**config.mk**
```make
export PLATFORM = ihp-sg13g2
export DESIGN_NAME = move_input
export DESIGN_NICKNAME = d
export VERILOG_FILES = /design/src/rtl/move_input_pkg.sv /design/src/rtl/cursor_wrap_ctr.sv /design/src/rtl/move_input.sv
export SDC_FILE = /design/constraint.sdc
export NUM_CORES = 1
export LEC_CHECK = 0
export ABC_AREA = 0
export BUFFER_PORTS_ARGS = -buffer_cell sg13g2_buf_2
export CORE_MARGIN = 18
export CORE_UTILIZATION = 50
export CTS_CLUSTER_DIAMETER = 60
export DETAILED_ROUTE_END_ITERATION = 7
export GPL_TIMING_DRIVEN = 0
export PLACE_DENSITY = 0.73
export SETUP_SLACK_MARGIN = 0.15
export SLEW_MARGIN = 20
export SYNTH_ARGS = -nofsm -noshare
export SYNTH_HDL_FRONTEND = slang
export SYNTH_SLANG_ARGS = --single-unit
```
**constraint.sdc**
```tcl
create_clock -name i_clk -period 1.5 [get_ports i_clk]
set_input_delay 0.3 -clock i_clk [delete_from_list [all_inputs] [get_ports i_clk]]
set_output_delay 0.3 -clock i_clk [all_outputs]
set_load 0.005 [all_outputs]
```
**src/rtl/move_input_pkg.sv**
```systemverilog
// Shared game definitions for the human-player move front end:
// board geometry, move-input FSM states and the move record.
package move_input_pkg;

    localparam int BOARD_SIZE = 15;
    localparam int IDX_W      = $clog2(BOARD_SIZE);

    // Cursor home position, used at reset
    localparam logic [IDX_W-1:0] CENTER = IDX_W'(BOARD_SIZE / 2);

    typedef enum logic [2:0] {
        S_IDLE,
        S_SELECT,
        S_CHECK,
        S_COMMIT,
        S_WAIT_REL
    } mi_state_e;

    typedef struct packed {
        logic [IDX_W-1:0] row;
        logic [IDX_W-1:0] col;
    } move_t;

endpackage

```
**src/rtl/cursor_wrap_ctr.sv**
```systemverilog
// Modulo-N up/down counter with wrap-around in both directions.
// Opposing pulses in the same cycle cancel; the count only moves when enabled.
module cursor_wrap_ctr #(
    parameter int             N         = 15,
    parameter int             W         = $clog2(N),
    parameter logic [W-1:0]   RESET_VAL = '0
) (
    input  logic         i_clk,
    input  logic         i_rst_n,
    input  logic         i_en,
    input  logic         i_inc,
    input  logic         i_dec,
    output logic [W-1:0] o_val
);

    localparam logic [W-1:0] MAX_VAL = W'(N - 1);

    logic [W-1:0] val;
    logic [W-1:0] val_nxt;

    // Next count: one step up or down, wrapping at 0 and N-1
    always_comb begin
        // NOTE: default assignment first so every path drives val_nxt (no latch)
        val_nxt = val;
        if (i_en && (i_inc != i_dec)) begin
            if (i_inc) begin
                val_nxt = (val == MAX_VAL) ? '0 : val + 1'b1;
            end else begin
                val_nxt = (val == '0) ? MAX_VAL : val - 1'b1;
            end
        end
    end

    // Count register
    always_ff @(posedge i_clk or negedge i_rst_n) begin
        if (!i_rst_n) begin
            val <= RESET_VAL;
        end else begin
            // NOTE: non-blocking in clocked blocks so all registers update together
            val <= val_nxt;
        end
    end

    assign o_val = val;

endmodule

```
**src/rtl/move_input.sv**
```systemverilog
// Human-player front end: turns debounced button pulses into a wrapping
// board cursor, checks the target cell against the board store and hands
// one legal move per granted turn to the game Controller. Also forwards
// undo / resign requests and produces the cursor blink phase.
module move_input
    import move_input_pkg::*;
#(
    parameter int BLINK_DIV = 25_000_000
) (
    input  logic             i_clk,
    input  logic             i_rst_n,
    input  logic             i_turn,
    input  logic             i_up,
    input  logic             i_down,
    input  logic             i_left,
    input  logic             i_right,
    input  logic             i_confirm,
    input  logic             i_undo,
    input  logic             i_resign,
    output logic [IDX_W-1:0] o_q_row,
    output logic [IDX_W-1:0] o_q_col,
    input  logic             i_q_occupied,
    output logic [IDX_W-1:0] o_row,
    output logic [IDX_W-1:0] o_col,
    output logic             o_player_done,
    output logic             o_prestep,
    output logic             o_surrender,
    output logic [IDX_W-1:0] o_cur_row,
    output logic [IDX_W-1:0] o_cur_col,
    output logic             o_blink,
    output logic             o_reject
);

    localparam int                CNT_W   = (BLINK_DIV > 1) ? $clog2(BLINK_DIV) : 1;
    localparam logic [CNT_W-1:0]  CNT_MAX = CNT_W'(BLINK_DIV - 1);

    mi_state_e        state;
    mi_state_e        state_nxt;
    move_t            cursor;
    move_t            committed;
    logic             move_en;
    logic             moved;
    logic             req_ok;
    logic             reject_q;
    logic             prestep_q;
    logic             surrender_q;
    logic [CNT_W-1:0] blink_cnt;
    logic             blink_q;

    // Cursor only moves in SELECT; a confirm in the same cycle freezes it so
    // the check uses the position the player saw when pressing confirm.
    assign move_en = (state == S_SELECT) && !i_confirm;
    assign moved   = move_en && (i_up || i_down || i_left || i_right);

    // Undo / resign are dropped while a move is being handed over
    assign req_ok  = (state != S_COMMIT);

    cursor_wrap_ctr #(
        .N         (BOARD_SIZE),
        .W         (IDX_W),
        .RESET_VAL (CENTER)
    ) u_row_ctr (
        .i_clk   (i_clk),
        .i_rst_n (i_rst_n),
        .i_en    (move_en),
        .i_inc   (i_down),
        .i_dec   (i_up),
        .o_val   (cursor.row)
    );

    cursor_wrap_ctr #(
        .N         (BOARD_SIZE),
        .W         (IDX_W),
        .RESET_VAL (CENTER)
    ) u_col_ctr (
        .i_clk   (i_clk),
        .i_rst_n (i_rst_n),
        .i_en    (move_en),
        .i_inc   (i_right),
        .i_dec   (i_left),
        .o_val   (cursor.col)
    );

    // FSM state register
    always_ff @(posedge i_clk or negedge i_rst_n) begin
        if (!i_rst_n) begin
            state <= S_IDLE;
        end else begin
            state <= state_nxt;
        end
    end

    // FSM next-state logic
    always_comb begin
        state_nxt = state;
        case (state)
            S_IDLE: begin
                if (i_turn) state_nxt = S_SELECT;
            end
            S_SELECT: begin
                if (!i_turn)        state_nxt = S_IDLE;
                else if (i_confirm) state_nxt = S_CHECK;
            end
            S_CHECK: begin
                // Board store answers one cycle after the cursor address
                state_nxt = i_q_occupied ? S_SELECT : S_COMMIT;
            end
            S_COMMIT: begin
                state_nxt = S_WAIT_REL;
            end
            S_WAIT_REL: begin
                // Controller may hold i_turn a little longer; never issue a second move
                if (!i_turn) state_nxt = S_IDLE;
            end
            default: begin
                state_nxt = S_IDLE;
            end
        endcase
    end

    // FSM outputs: move handover strobe is high for the single COMMIT cycle
    always_comb begin
        o_player_done = (state == S_COMMIT);
    end

    // Committed move latch and one-cycle request / reject pulses
    always_ff @(posedge i_clk or negedge i_rst_n) begin
        if (!i_rst_n) begin
            committed   <= '0;
            reject_q    <= 1'b0;
            prestep_q   <= 1'b0;
            surrender_q <= 1'b0;
        end else begin
            if ((state == S_CHECK) && !i_q_occupied) begin
                committed <= cursor;
            end
            reject_q    <= (state == S_CHECK) && i_q_occupied;
            // Resign outranks undo when both arrive together
            surrender_q <= i_resign && req_ok;
            prestep_q   <= i_undo && !i_resign && req_ok;
        end
    end

    // Cursor blink: toggle every BLINK_DIV cycles, restart visible on movement
    always_ff @(posedge i_clk or negedge i_rst_n) begin
        if (!i_rst_n) begin
            blink_cnt <= '0;
            blink_q   <= 1'b1;
        end else if (moved) begin
            blink_cnt <= '0;
            blink_q   <= 1'b1;
        end else if (blink_cnt == CNT_MAX) begin
            blink_cnt <= '0;
            blink_q   <= ~blink_q;
        end else begin
            blink_cnt <= blink_cnt + 1'b1;
        end
    end

    assign o_q_row     = cursor.row;
    assign o_q_col     = cursor.col;
    assign o_cur_row   = cursor.row;
    assign o_cur_col   = cursor.col;
    assign o_row       = committed.row;
    assign o_col       = committed.col;
    assign o_reject    = reject_q;
    assign o_prestep   = prestep_q;
    assign o_surrender = surrender_q;
    assign o_blink     = blink_q;

endmodule
```
==> results of run 1 <==
==> sequential cells by signal, summed over array words and instances, names as in the netlist <==
signal           cells
u_col_ctr.o_val      4
o_prestep            1
state                3
u_row_ctr.o_val      4
o_blink              1
o_col                4
blink_cnt           25
o_reject             1
o_surrender          1
o_row                4
==> critical path, cell delays in order, from the launching register on <==
cell and delay [ns]:
dfrbpq_1 0.23, and4_2 0.22, nand3_1 0.14, nor4_2 0.13, or2_1 0.12, buf_2 0.10, buf_2 0.14, nor2_1 0.06
==> placed cells by master, fill, tap and decap left out, drive strengths merged, types with 2 or more instances in the layout <==
master	synthesis	final
nor3	10	10
nand3	14	14
nand2b	5	5
buf	15	90
nor4	7	7
or2	5	5
a21oi	11	11
xnor2	16	16
mux2	2	2
xor2	12	12
nand4	9	9
and4	4	4
nor2b	11	11
nand2	20	20
nor2	41	41
dfrbpq	48	48
and2	8	8
o21ai	22	22
inv	15	15
==> area by class of cell <==
type | count | area, sq um | area share, %
plain buffers | 15 | 118 | 2.23
clock buffers | 9 | 131 | 2.47
inverters | 15 | 81.6 | 1.54
multi-input cells | 204 | 2040 | 38.6
flip-flops and latches | 48 | 2360 | 44.5
repair buffers | 66 | 561 | 10.6
==> final timing paths <==
check	end	slack (ns)	cells after the start
setup / recovery	blink_cnt[13]$_DFF_PN0_	0.25	7
hold / removal	o_prestep$_DFF_PN0_	0.19	2
setup reg to reg	blink_cnt[13]$_DFF_PN0_	0.25	7
hold reg to reg	state[1]$_DFFE_PN0P_	0.28	1
max in group asynchronous	blink_cnt[7]$_DFF_PN0_	0.80	3
min in group asynchronous	blink_cnt[9]$_DFF_PN0_	0.40	2
==> power groups by stage <==
stage               Combinational [mW]  Clock [mW]  Sequential (mW)
finish                           0.739       0.479             2.23
global route                     0.837       0.540             2.26
CTS                              0.737       0.493             2.23
detailed placement               0.736           0             2.24
global placement                 0.684           0             2.26
floorplan                        0.401           0             2.22
==> through the flow <==
stage                     cells  setup TNS (ns)
final                       357               0
after global routing        357               0
after CTS                   345               0
after detailed placement    336          -0.510
after global placement      321               0
after floorplan             282               0
==> logic make-up (layout without fill, tap and decap cells) <==
kind of cell / count (synthesis) / in the layout
flip-flops: 48 / 48
XOR/XNOR: 28 / 28
AO/OA/AOI/OAI: 36 / 36
multiplexers: 2 / 2
buffers and inverters: 30 / 105
AND/OR/NAND/NOR: 138 / 138
==> routing by layer <==
layer	track usage, %	vias to the layer above	share of wire (%)
Metal2	17.3	955	55
Metal5	0	-	0
Metal4	0.137	0	2.3
Metal3	9.82	33	43
Metal1	-	1133	-
==> what timing repair did <==
item / CTS / global route
setup buffers: 0 / 12
pin swaps: 1 / 4
hold endpoints to repair: 0 / 0
setup endpoints to repair: 9 / 22
resized for setup: 3 / 5
hold buffers: 0 / 0
==> flow_metrics.env, run 1 <==
export IMPL_outcome="complete, no violations"
export IMPL_wl_per_cell_microns=22.2
export IMPL_worstSetupEndpointType="flip-flop"
export IMPL_grt_max_degree=9
export IMPL_synthSimpleGateAreaFrac_pct=27.1
export IMPL_clock_skew_final_ns=0.00688
export IMPL_dr_pass1_iters=4
export IMPL_power_leakage_nw=252
export IMPL_p_seq_share_pct=64.7
export IMPL_p_sw_mw=0.802
export IMPL_muxShareOfSynthArea_pct=0.794
export IMPL_min_period_ns=1.25
export IMPL_cts_made_buffers=9
export IMPL_synth_cells=282
export IMPL_drv_cap=0
export IMPL_postLayoutCoreUtil_pct=58.9
export IMPL_num_fill_cells=510
export IMPL_hpwl_microns=5980
export IMPL_core_sq_um=8980
export IMPL_place_ws_ns=-0.0708
export IMPL_required_ns=1.62
export IMPL_drt_wl_total_microns=7920
export IMPL_routed_via_count=2121
export IMPL_synth_fp_nets=293
export IMPL_timing_final_crit_share_pct=83.3
export IMPL_cts_sinks=48
export IMPL_syn_area_per_cell_sq_um=16.2
export IMPL_design_area_sq_um=5290
export IMPL_clk_pin_slew_worst_paths_ns=0.04
export IMPL_ios=40
export IMPL_critPathKind="reg2reg"
export IMPL_overflow=0
export IMPL_gp_congestion=0.509
export IMPL_synth_area_leader_cell="dfrbpq_1"
export IMPL_grt_antenna_before_repair=0
export IMPL_startpoint_type="flip-flop"
export IMPL_synth_seq_area_share_pct=51.4
export IMPL_min_from="i_resign"
export IMPL_die_h_microns=132
export IMPL_tightest_slew_ns=0.274
export IMPL_grt_pass1_vias=2142
export IMPL_syn_to_final_growth_pct=15.7
export IMPL_fmax_mhz=800
export IMPL_setup_ws_ns=0.251
export IMPL_postPlaceCellArea_sq_um=5030
export IMPL_num_antenna_cells=0
export IMPL_grt_pass1_wl_microns=12800
export IMPL_synth_comb_area_leader="simple AND/OR/NAND/NOR gates"
export IMPL_clockBufferDepth=2
export IMPL_synth_compound_area_share_pct=7.38
export IMPL_crit_arrival_ns=1.37
export IMPL_synthesis_area_sq_um=4570
export IMPL_relSlewSlack_pct=89.1
export IMPL_startpoint="blink_cnt[14]$_DFF_PN0_"
export IMPL_n_tap_cell=0
export IMPL_die_area_sq_um=17300
export IMPL_ys_flop_type="dfrbpq_1"
export IMPL_metal4_length_microns=183
export IMPL_via_per_inst=5.94
export IMPL_drt_first_iter_violations=162
export IMPL_start_util_pct=50.9
export IMPL_port_buffers=39
export IMPL_yosys_warnings=1
export IMPL_timing_rr_start="blink_cnt[14]$_DFF_PN0_"
export IMPL_die_x_microns=132
export IMPL_synth_area_top_cells="dfrbpq_1 51%, nor2_1 6.0%, xnor2_1 5.1%, o21ai_1 4.4%, xor2_1 3.8%"
export IMPL_final_nets=370
export IMPL_synth_most_common_cell="dfrbpq_1"
export IMPL_hp_class="in2reg"
export IMPL_root_buffer="buf_4"
export IMPL_sw_frac_of_total_pct=23.2
export IMPL_drv_fanout=0
export IMPL_wl_metal3_microns=3390
export IMPL_rows=25
export IMPL_cts_max_level=3
export IMPL_setup_viol=0
export IMPL_wl_metal2_microns=4340
export IMPL_synthXorXnorAreaFrac_pct=8.89
export IMPL_drv_slew=0
export IMPL_drcViolationCount=0
export IMPL_internal_power_mw=2.65
export IMPL_max_vdd_ir_drop_mv=3.03
export IMPL_grt_setup_unrepaired="false"
export IMPL_cp_max_fo=8
export IMPL_yosys_register_bits=48
export IMPL_ant_nets=0
export IMPL_cts_tree="built"
export IMPL_p_comb_share_pct=21.4
export IMPL_yosys_top_cells_count="48 x dfrbpq_1, 38 x nor2_1, 22 x o21ai_1"
export IMPL_pwr_share_clk_pct=13.9
export IMPL_drive_gt1_share_pct=18.2
export IMPL_groute_usage_overall_pct=6.57
export IMPL_p_per_area_nw_per_um2=652
export IMPL_whs_ns=0.192
export IMPL_hold_violations=0
export IMPL_synthDistinctLibCells=30
export IMPL_synth_top_area_share_pct=51.4
export IMPL_clk_latency_ns=0.23
export IMPL_p_total_mw=3.45
(Power assumes the default switching activity.)
==> run 2, diff against run 1 <==
PLACE_DENSITY = 0.76   (was 0.73)
clock period = 1 ns   (was 1.5 ns; I/O delays follow)
==> run 2 against run 1 <==
Compared with the run above:
- the flow now finishes with violations (negative setup slack)
- via count rose by 23%
- final cell count rose by 28%
- hold slack got worse by 0.10 ns
- utilization rose by 16 points
- clock power rose by 73%
- register-to-register slack got worse by 0.43 ns
- sequential cell count did not move
- first-iteration DRC count rose by 48%
- sequential share of layout area fell by 8.6 points
- largest cell class unchanged
- largest power group unchanged
==> flow_metrics.env, run 2 (synthesis results as in run 1) <==
export IMPL_crit_arrival_ns=1.30
export IMPL_cts_made_buffers=9
export IMPL_startpoint_type="flip-flop"
export IMPL_path_cells="nand3_1 -> nor4_2 -> buf_2 -> nand4_1 -> xor2_1 -> nor2_2"
export IMPL_setup_ws_ns=-0.180
export IMPL_wl_per_cell_microns=23.2
export IMPL_worstSetupEndpointType="flip-flop"
export IMPL_critPathKind="reg2reg"
export IMPL_cp_num_buf_inv=1
export IMPL_num_antenna_cells=0
export IMPL_die_h_microns=132
export IMPL_dp_cells=336
export IMPL_grt_setup_unrepaired="true"
export IMPL_hp_class="in2reg"
export IMPL_layout_cells_most_common="buf_1"
export IMPL_cp_depth=6
export IMPL_p_comb_share_pct=32.5
export IMPL_largest_reg_flops=25
export IMPL_start_util_pct=50.9
export IMPL_routed_via_count=2600
export IMPL_root_buffer="buf_4"
export IMPL_ios=40
export IMPL_n_tap_cell=0
export IMPL_metal4_length_microns=667
export IMPL_clk_pin_slew_worst_paths_ns=0.05
export IMPL_final_nets=463
export IMPL_clk_latency_ns=0.23
export IMPL_grt_max_degree=9
export IMPL_hpwl_microns=6010
export IMPL_postPlaceCellArea_sq_um=5150
export IMPL_r2r_cells=6
export IMPL_cts_max_level=3
export IMPL_groute_usage_overall_pct=7.89
export IMPL_grt_pass1_wl_microns=15400
export IMPL_power_leakage_nw=203
export IMPL_gp_congestion=0.511
export IMPL_relSlewSlack_pct=90.5
export IMPL_tightest_slew_ns=0.239
export IMPL_dr_pass1_iters=6
export IMPL_port_buffers=39
export IMPL_drv_cap=0
export IMPL_p_sw_mw=1.57
export IMPL_drt_wl_total_microns=10600
export IMPL_ant_nets=0
export IMPL_syn_to_final_growth_pct=46.2
export IMPL_clock_skew_final_ns=0.00892
export IMPL_die_area_sq_um=17300
export IMPL_overflow=0
export IMPL_cts_tree="built"
export IMPL_drcViolationCount=0
export IMPL_min_period_ns=1.18
export IMPL_wl_metal3_microns=4140
export IMPL_internal_power_mw=4.61
export IMPL_drv_slew=0
export IMPL_cp_top_family="simple AND/OR/NAND/NOR gates"
export IMPL_grt_pass1_vias=2464
export IMPL_via_per_inst=5.70
export IMPL_outcome="complete, but fails checks"
export IMPL_regMostFlops="blink_cnt"
export IMPL_layout_cells_non_filler=456
export IMPL_wl_metal2_microns=5760
export IMPL_hold_buffers=0
export IMPL_final_cell_mix="99 x buf_1, 57 x buf_2, 28 x dfrbpq_2"
export IMPL_cp_slowest_cell="dfrbpq_2"
export IMPL_timing_final_crit_share_pct=118
export IMPL_cts_sinks=48
export IMPL_core_sq_um=8980
export IMPL_p_seq_share_pct=54.1
export IMPL_p_total_mw=6.19
export IMPL_min_path_cells=2
export IMPL_drive_gt1_share_pct=38.2
export IMPL_drv_fanout=0
export IMPL_setup_viol=26
export IMPL_pwr_share_clk_pct=13.4
export IMPL_critical_path_max_stage_delay_ns=0.21
export IMPL_sw_frac_of_total_pct=25.4
export IMPL_cp_max_fo=5
export IMPL_p_per_area_nw_per_um2=926
export IMPL_failed_checks="negative setup slack"
export IMPL_required_ns=1.12
export IMPL_hold_violations=0
export IMPL_max_vdd_ir_drop_mv=6.96
export IMPL_num_fill_cells=359
export IMPL_grt_antenna_before_repair=0
export IMPL_rows=25
export IMPL_drt_first_iter_violations=239
export IMPL_design_area_sq_um=6680
export IMPL_place_ws_ns=-0.452
export IMPL_clockBufferDepth=2
export IMPL_fmax_mhz=847
export IMPL_die_x_microns=132
==> run 2: cell count changes in the layout (fill, tap and decap cells not counted), sizes merged <==
cell / delta
buf: +99
==> run 2: per-stage QoR <==
step | TNS (ns) | hold WS, ns | utilization [%]
after floorplan | -1.23 | 0.259 | -
after global placement | -5.73 | 0.273 | 56.1
after detailed placement | -8.88 | 0.274 | 57.3
after CTS | -1.33 | 0.0761 | 69.0
after global routing | -4.55 | 0.0621 | 74.4
final | -2.23 | 0.0884 | 74.4
==> run 2: worst register-to-register path, stage by stage, from the launching register on <==
cell and delay (ns):
dfrbpq_2 0.21, nand3_1 0.18, nor4_2 0.18, buf_2 0.15
nand4_1 0.16, xor2_1 0.14, nor2_2 0.05
==> run 2: cell type report <==
class	count	area, sq um	share of cell area [%]
inverters	15	127	1.90
clock buffers	15	174	2.61
plain buffers	15	183	2.74
repair buffers	159	1560	23.4
multi-input cells	204	2230	33.4
flip-flops and latches	48	2400	35.9
==> run 2: final timing paths <==
check	end	slack, ns	from
min in group asynchronous	o_reject$_DFF_PN0_	0.44	i_rst_n
max in group asynchronous	o_row[1]$_DFFE_PN0P_	0.24	i_rst_n
max reg2reg	blink_cnt[22]$_DFF_PN0_	-0.18	blink_cnt[9]$_DFF_PN0_
min	o_prestep$_DFF_PN0_	0.09	i_resign
max	blink_cnt[22]$_DFF_PN0_	-0.18	blink_cnt[9]$_DFF_PN0_
min reg2reg	o_row[2]$_DFFE_PN0P_	0.28	o_row[2]$_DFFE_PN0P_
==> run 2: what timing repair did <==
action,4_1_cts,5_1_grt
setup buffers,63,42
pin swaps,41,27
endpoints found under the setup margin,57,61
resized for setup,81,42
==> run 2: power groups by stage <==
stage	logic [mW]	registers (mW)	clock network (mW)
2_1_floorplan	0.642	3.35	0
3_3_place_gp	1.06	3.41	0
3_5_place_dp	1.14	3.40	0
4_1_cts	1.65	3.31	0.848
5_1_grt	2.20	3.37	0.917
6_report	2.01	3.34	0.829
==> run 2: routing by layer <==
metal | global-route usage (%) | share of wire, % | up-vias
Metal1 | - | - | 1329
Metal3 | 11.2 | 39 | 89
Metal4 | 0.411 | 6.3 | 0
Metal5 | 0 | 0 | -
Metal2 | 21.3 | 54 | 1182
==> run 3, diff against run 2 <==
CTS_BUF_LIST = sg13g2_buf_4 sg13g2_buf_8   (was default)
==> run 3 against run 2 <==
Compared with the run above:
- the run still ends with negative setup slack unresolved
- fmax rose by 2.7%
- clock skew is essentially flat
- routed wire length increased by 3.7%
==> flow_metrics.env, run 3 (synthesis results as in run 1) <==
export IMPL_postPlaceCellArea_sq_um=5150
export IMPL_tns_ns=-2.11
export IMPL_num_antenna_cells=0
export IMPL_drt_first_iter_violations=226
export IMPL_max_vdd_ir_drop_mv=7.39
export IMPL_layout_cells_most_common="buf_1"
export IMPL_min_from="i_resign"
export IMPL_timing_rr_start="blink_cnt[9]$_DFF_PN0_"
export IMPL_regMostFlops="blink_cnt"
export IMPL_failed_checks="negative setup slack"
export IMPL_drv_cap=0
export IMPL_drv_slew=0
export IMPL_register_area_sq_um=2400
export IMPL_n_tap_cell=0
export IMPL_wl_metal3_microns=4140
export IMPL_fmax_mhz=870
export IMPL_grt_antenna_before_repair=0
export IMPL_cp_max_fo=5
export IMPL_hold_violations=0
export IMPL_core_sq_um=8980
export IMPL_clock_skew_final_ns=0.00871
export IMPL_path_cells="nand3_1 -> nor4_2 -> buf_2 -> nand4_1 -> xor2_1 -> nor2_2"
export IMPL_setup_viol=31
export IMPL_rows=25
export IMPL_place_ws_ns=-0.452
export IMPL_clk_latency_ns=0.23
export IMPL_die_x_microns=132
export IMPL_relSlewSlack_pct=90.3
export IMPL_cts_sinks=48
export IMPL_drv_fanout=0
export IMPL_ant_nets=0
export IMPL_groute_usage_overall_pct=7.83
export IMPL_startpoint="blink_cnt[9]$_DFF_PN0_"
export IMPL_num_fill_cells=356
export IMPL_via_per_inst=5.75
export IMPL_required_ns=1.12
export IMPL_final_cell_mix="93 x buf_1, 55 x buf_2, 28 x dfrbpq_2"
export IMPL_port_buffers=39
export IMPL_cts_made_buffers=9
export IMPL_hp_class="in2reg"
export IMPL_critPathKind="reg2reg"
export IMPL_r2r_cells=6
export IMPL_die_area_sq_um=17300
export IMPL_reg2reg_setup_slack_ns=-0.15
export IMPL_worstSetupEndpointType="flip-flop"
export IMPL_metal4_length_microns=710
export IMPL_grt_setup_unrepaired="true"
export IMPL_clockBufferDepth=2
export IMPL_p_total_mw=6.21
export IMPL_tightest_slew_ns=0.242
export IMPL_grt_max_degree=9
export IMPL_whs_ns=0.0863
export IMPL_start_util_pct=50.9
export IMPL_drt_wl_total_microns=11000
export IMPL_timing_final_crit_share_pct=115
export IMPL_postLayoutCoreUtil_pct=74.6
export IMPL_cts_max_level=3
export IMPL_cp_top_family="simple AND/OR/NAND/NOR gates"
export IMPL_hold_buffers=0
export IMPL_syn_to_final_growth_pct=46.6
export IMPL_multiInputGateArea_sq_um=2240
export IMPL_min_path_cells=2
export IMPL_drive_gt1_share_pct=38.5
export IMPL_outcome="complete, but fails checks"
export IMPL_hpwl_microns=6010
export IMPL_cp_slowest_cell="dfrbpq_2"
export IMPL_largest_reg_flops=25
export IMPL_grt_pass1_wl_microns=15300
export IMPL_hold_path_endpoint="o_prestep$_DFF_PN0_"
export IMPL_routed_via_count=2617
export IMPL_die_h_microns=132
export IMPL_drcViolationCount=0
export IMPL_critical_path_max_stage_delay_ns=0.21
export IMPL_root_buffer="buf_4"
export IMPL_dp_cells=336
export IMPL_r2r_end="blink_cnt[22]$_DFF_PN0_"
export IMPL_wl_metal2_microns=6070
export IMPL_clk_pin_slew_worst_paths_ns=0.05
export IMPL_design_area_sq_um=6700
export IMPL_overflow=0
export IMPL_final_nets=462
export IMPL_crit_arrival_ns=1.27
export IMPL_ios=40
export IMPL_cp_num_buf_inv=1
export IMPL_min_period_ns=1.15
export IMPL_p_per_area_nw_per_um2=927
export IMPL_dr_pass1_iters=6
export IMPL_setup_ws_ns=-0.149
export IMPL_grt_pass1_vias=2456
export IMPL_cts_tree="built"
export IMPL_startpoint_type="flip-flop"
export IMPL_power_leakage_nw=202
export IMPL_layout_cells_non_filler=455
export IMPL_wl_per_cell_microns=24.1
export IMPL_gp_congestion=0.511
==> run 3: cell count changes in the layout (fill, tap and decap cells not counted), sizes merged <==
| cell | before | now |
|---|---|---|
| inv | 15 | 21 |
| buf | 189 | 182 |
==> run 3: worst max path at each step <==
stage / endpoint / slack, ns / cells past startpoint
floorplan: blink_cnt[11]$_DFF_PN0_ / -0.11 / 6
global placement: blink_cnt[14]$_DFF_PN0_ / -0.27 / 6
detailed placement: blink_cnt[14]$_DFF_PN0_ / -0.45 / 7
CTS: blink_cnt[19]$_DFF_PN0_ / -0.13 / 7
global route: blink_cnt[24]$_DFF_PN0_ / -0.23 / 8
finish: blink_cnt[22]$_DFF_PN0_ / -0.15 / 6
==> run 3: power breakdown <==
group | total, mW | internal (mW) | switching [mW]
registers | 3.35 | 3.14 | 0.211
clock network | 0.790 | 0.350 | 0.440
logic | 2.07 | 1.10 | 0.974
==> run 3: routing by layer <==
layer   track usage [%]  vias up  share of wire, %
Metal1                -     1327                 -
Metal3             11.2      112                38
Metal4            0.301        3               6.5
Metal5                0        -              0.33
Metal2             21.2     1175                55
==> run 3: worst reg2reg max path: stages (launching register included) <==
cell and delay [ns]:
dfrbpq_2 0.21, nand3_1 0.16, nor4_2 0.17, buf_2 0.14, nand4_1 0.16, xor2_1 0.14, nor2_2 0.06
==> run 3: cell type report <==
cell class / count / share of cell area [%]
sequential: 48 / 35.8
buffer: 15 / 2.73
inverter: 15 / 2.03
multi-input combinational: 204 / 33.4
timing repair buffer: 158 / 23.6
clock buffer: 9 / 1.95
clock inverter: 6 / 0.487
==> run 3: what timing repair did <==
action / 4_1_cts / 5_1_grt
setup endpoints to repair: 57 / 61
gates resized for setup: 82 / 44
pin swaps: 41 / 25
setup buffers: 64 / 40
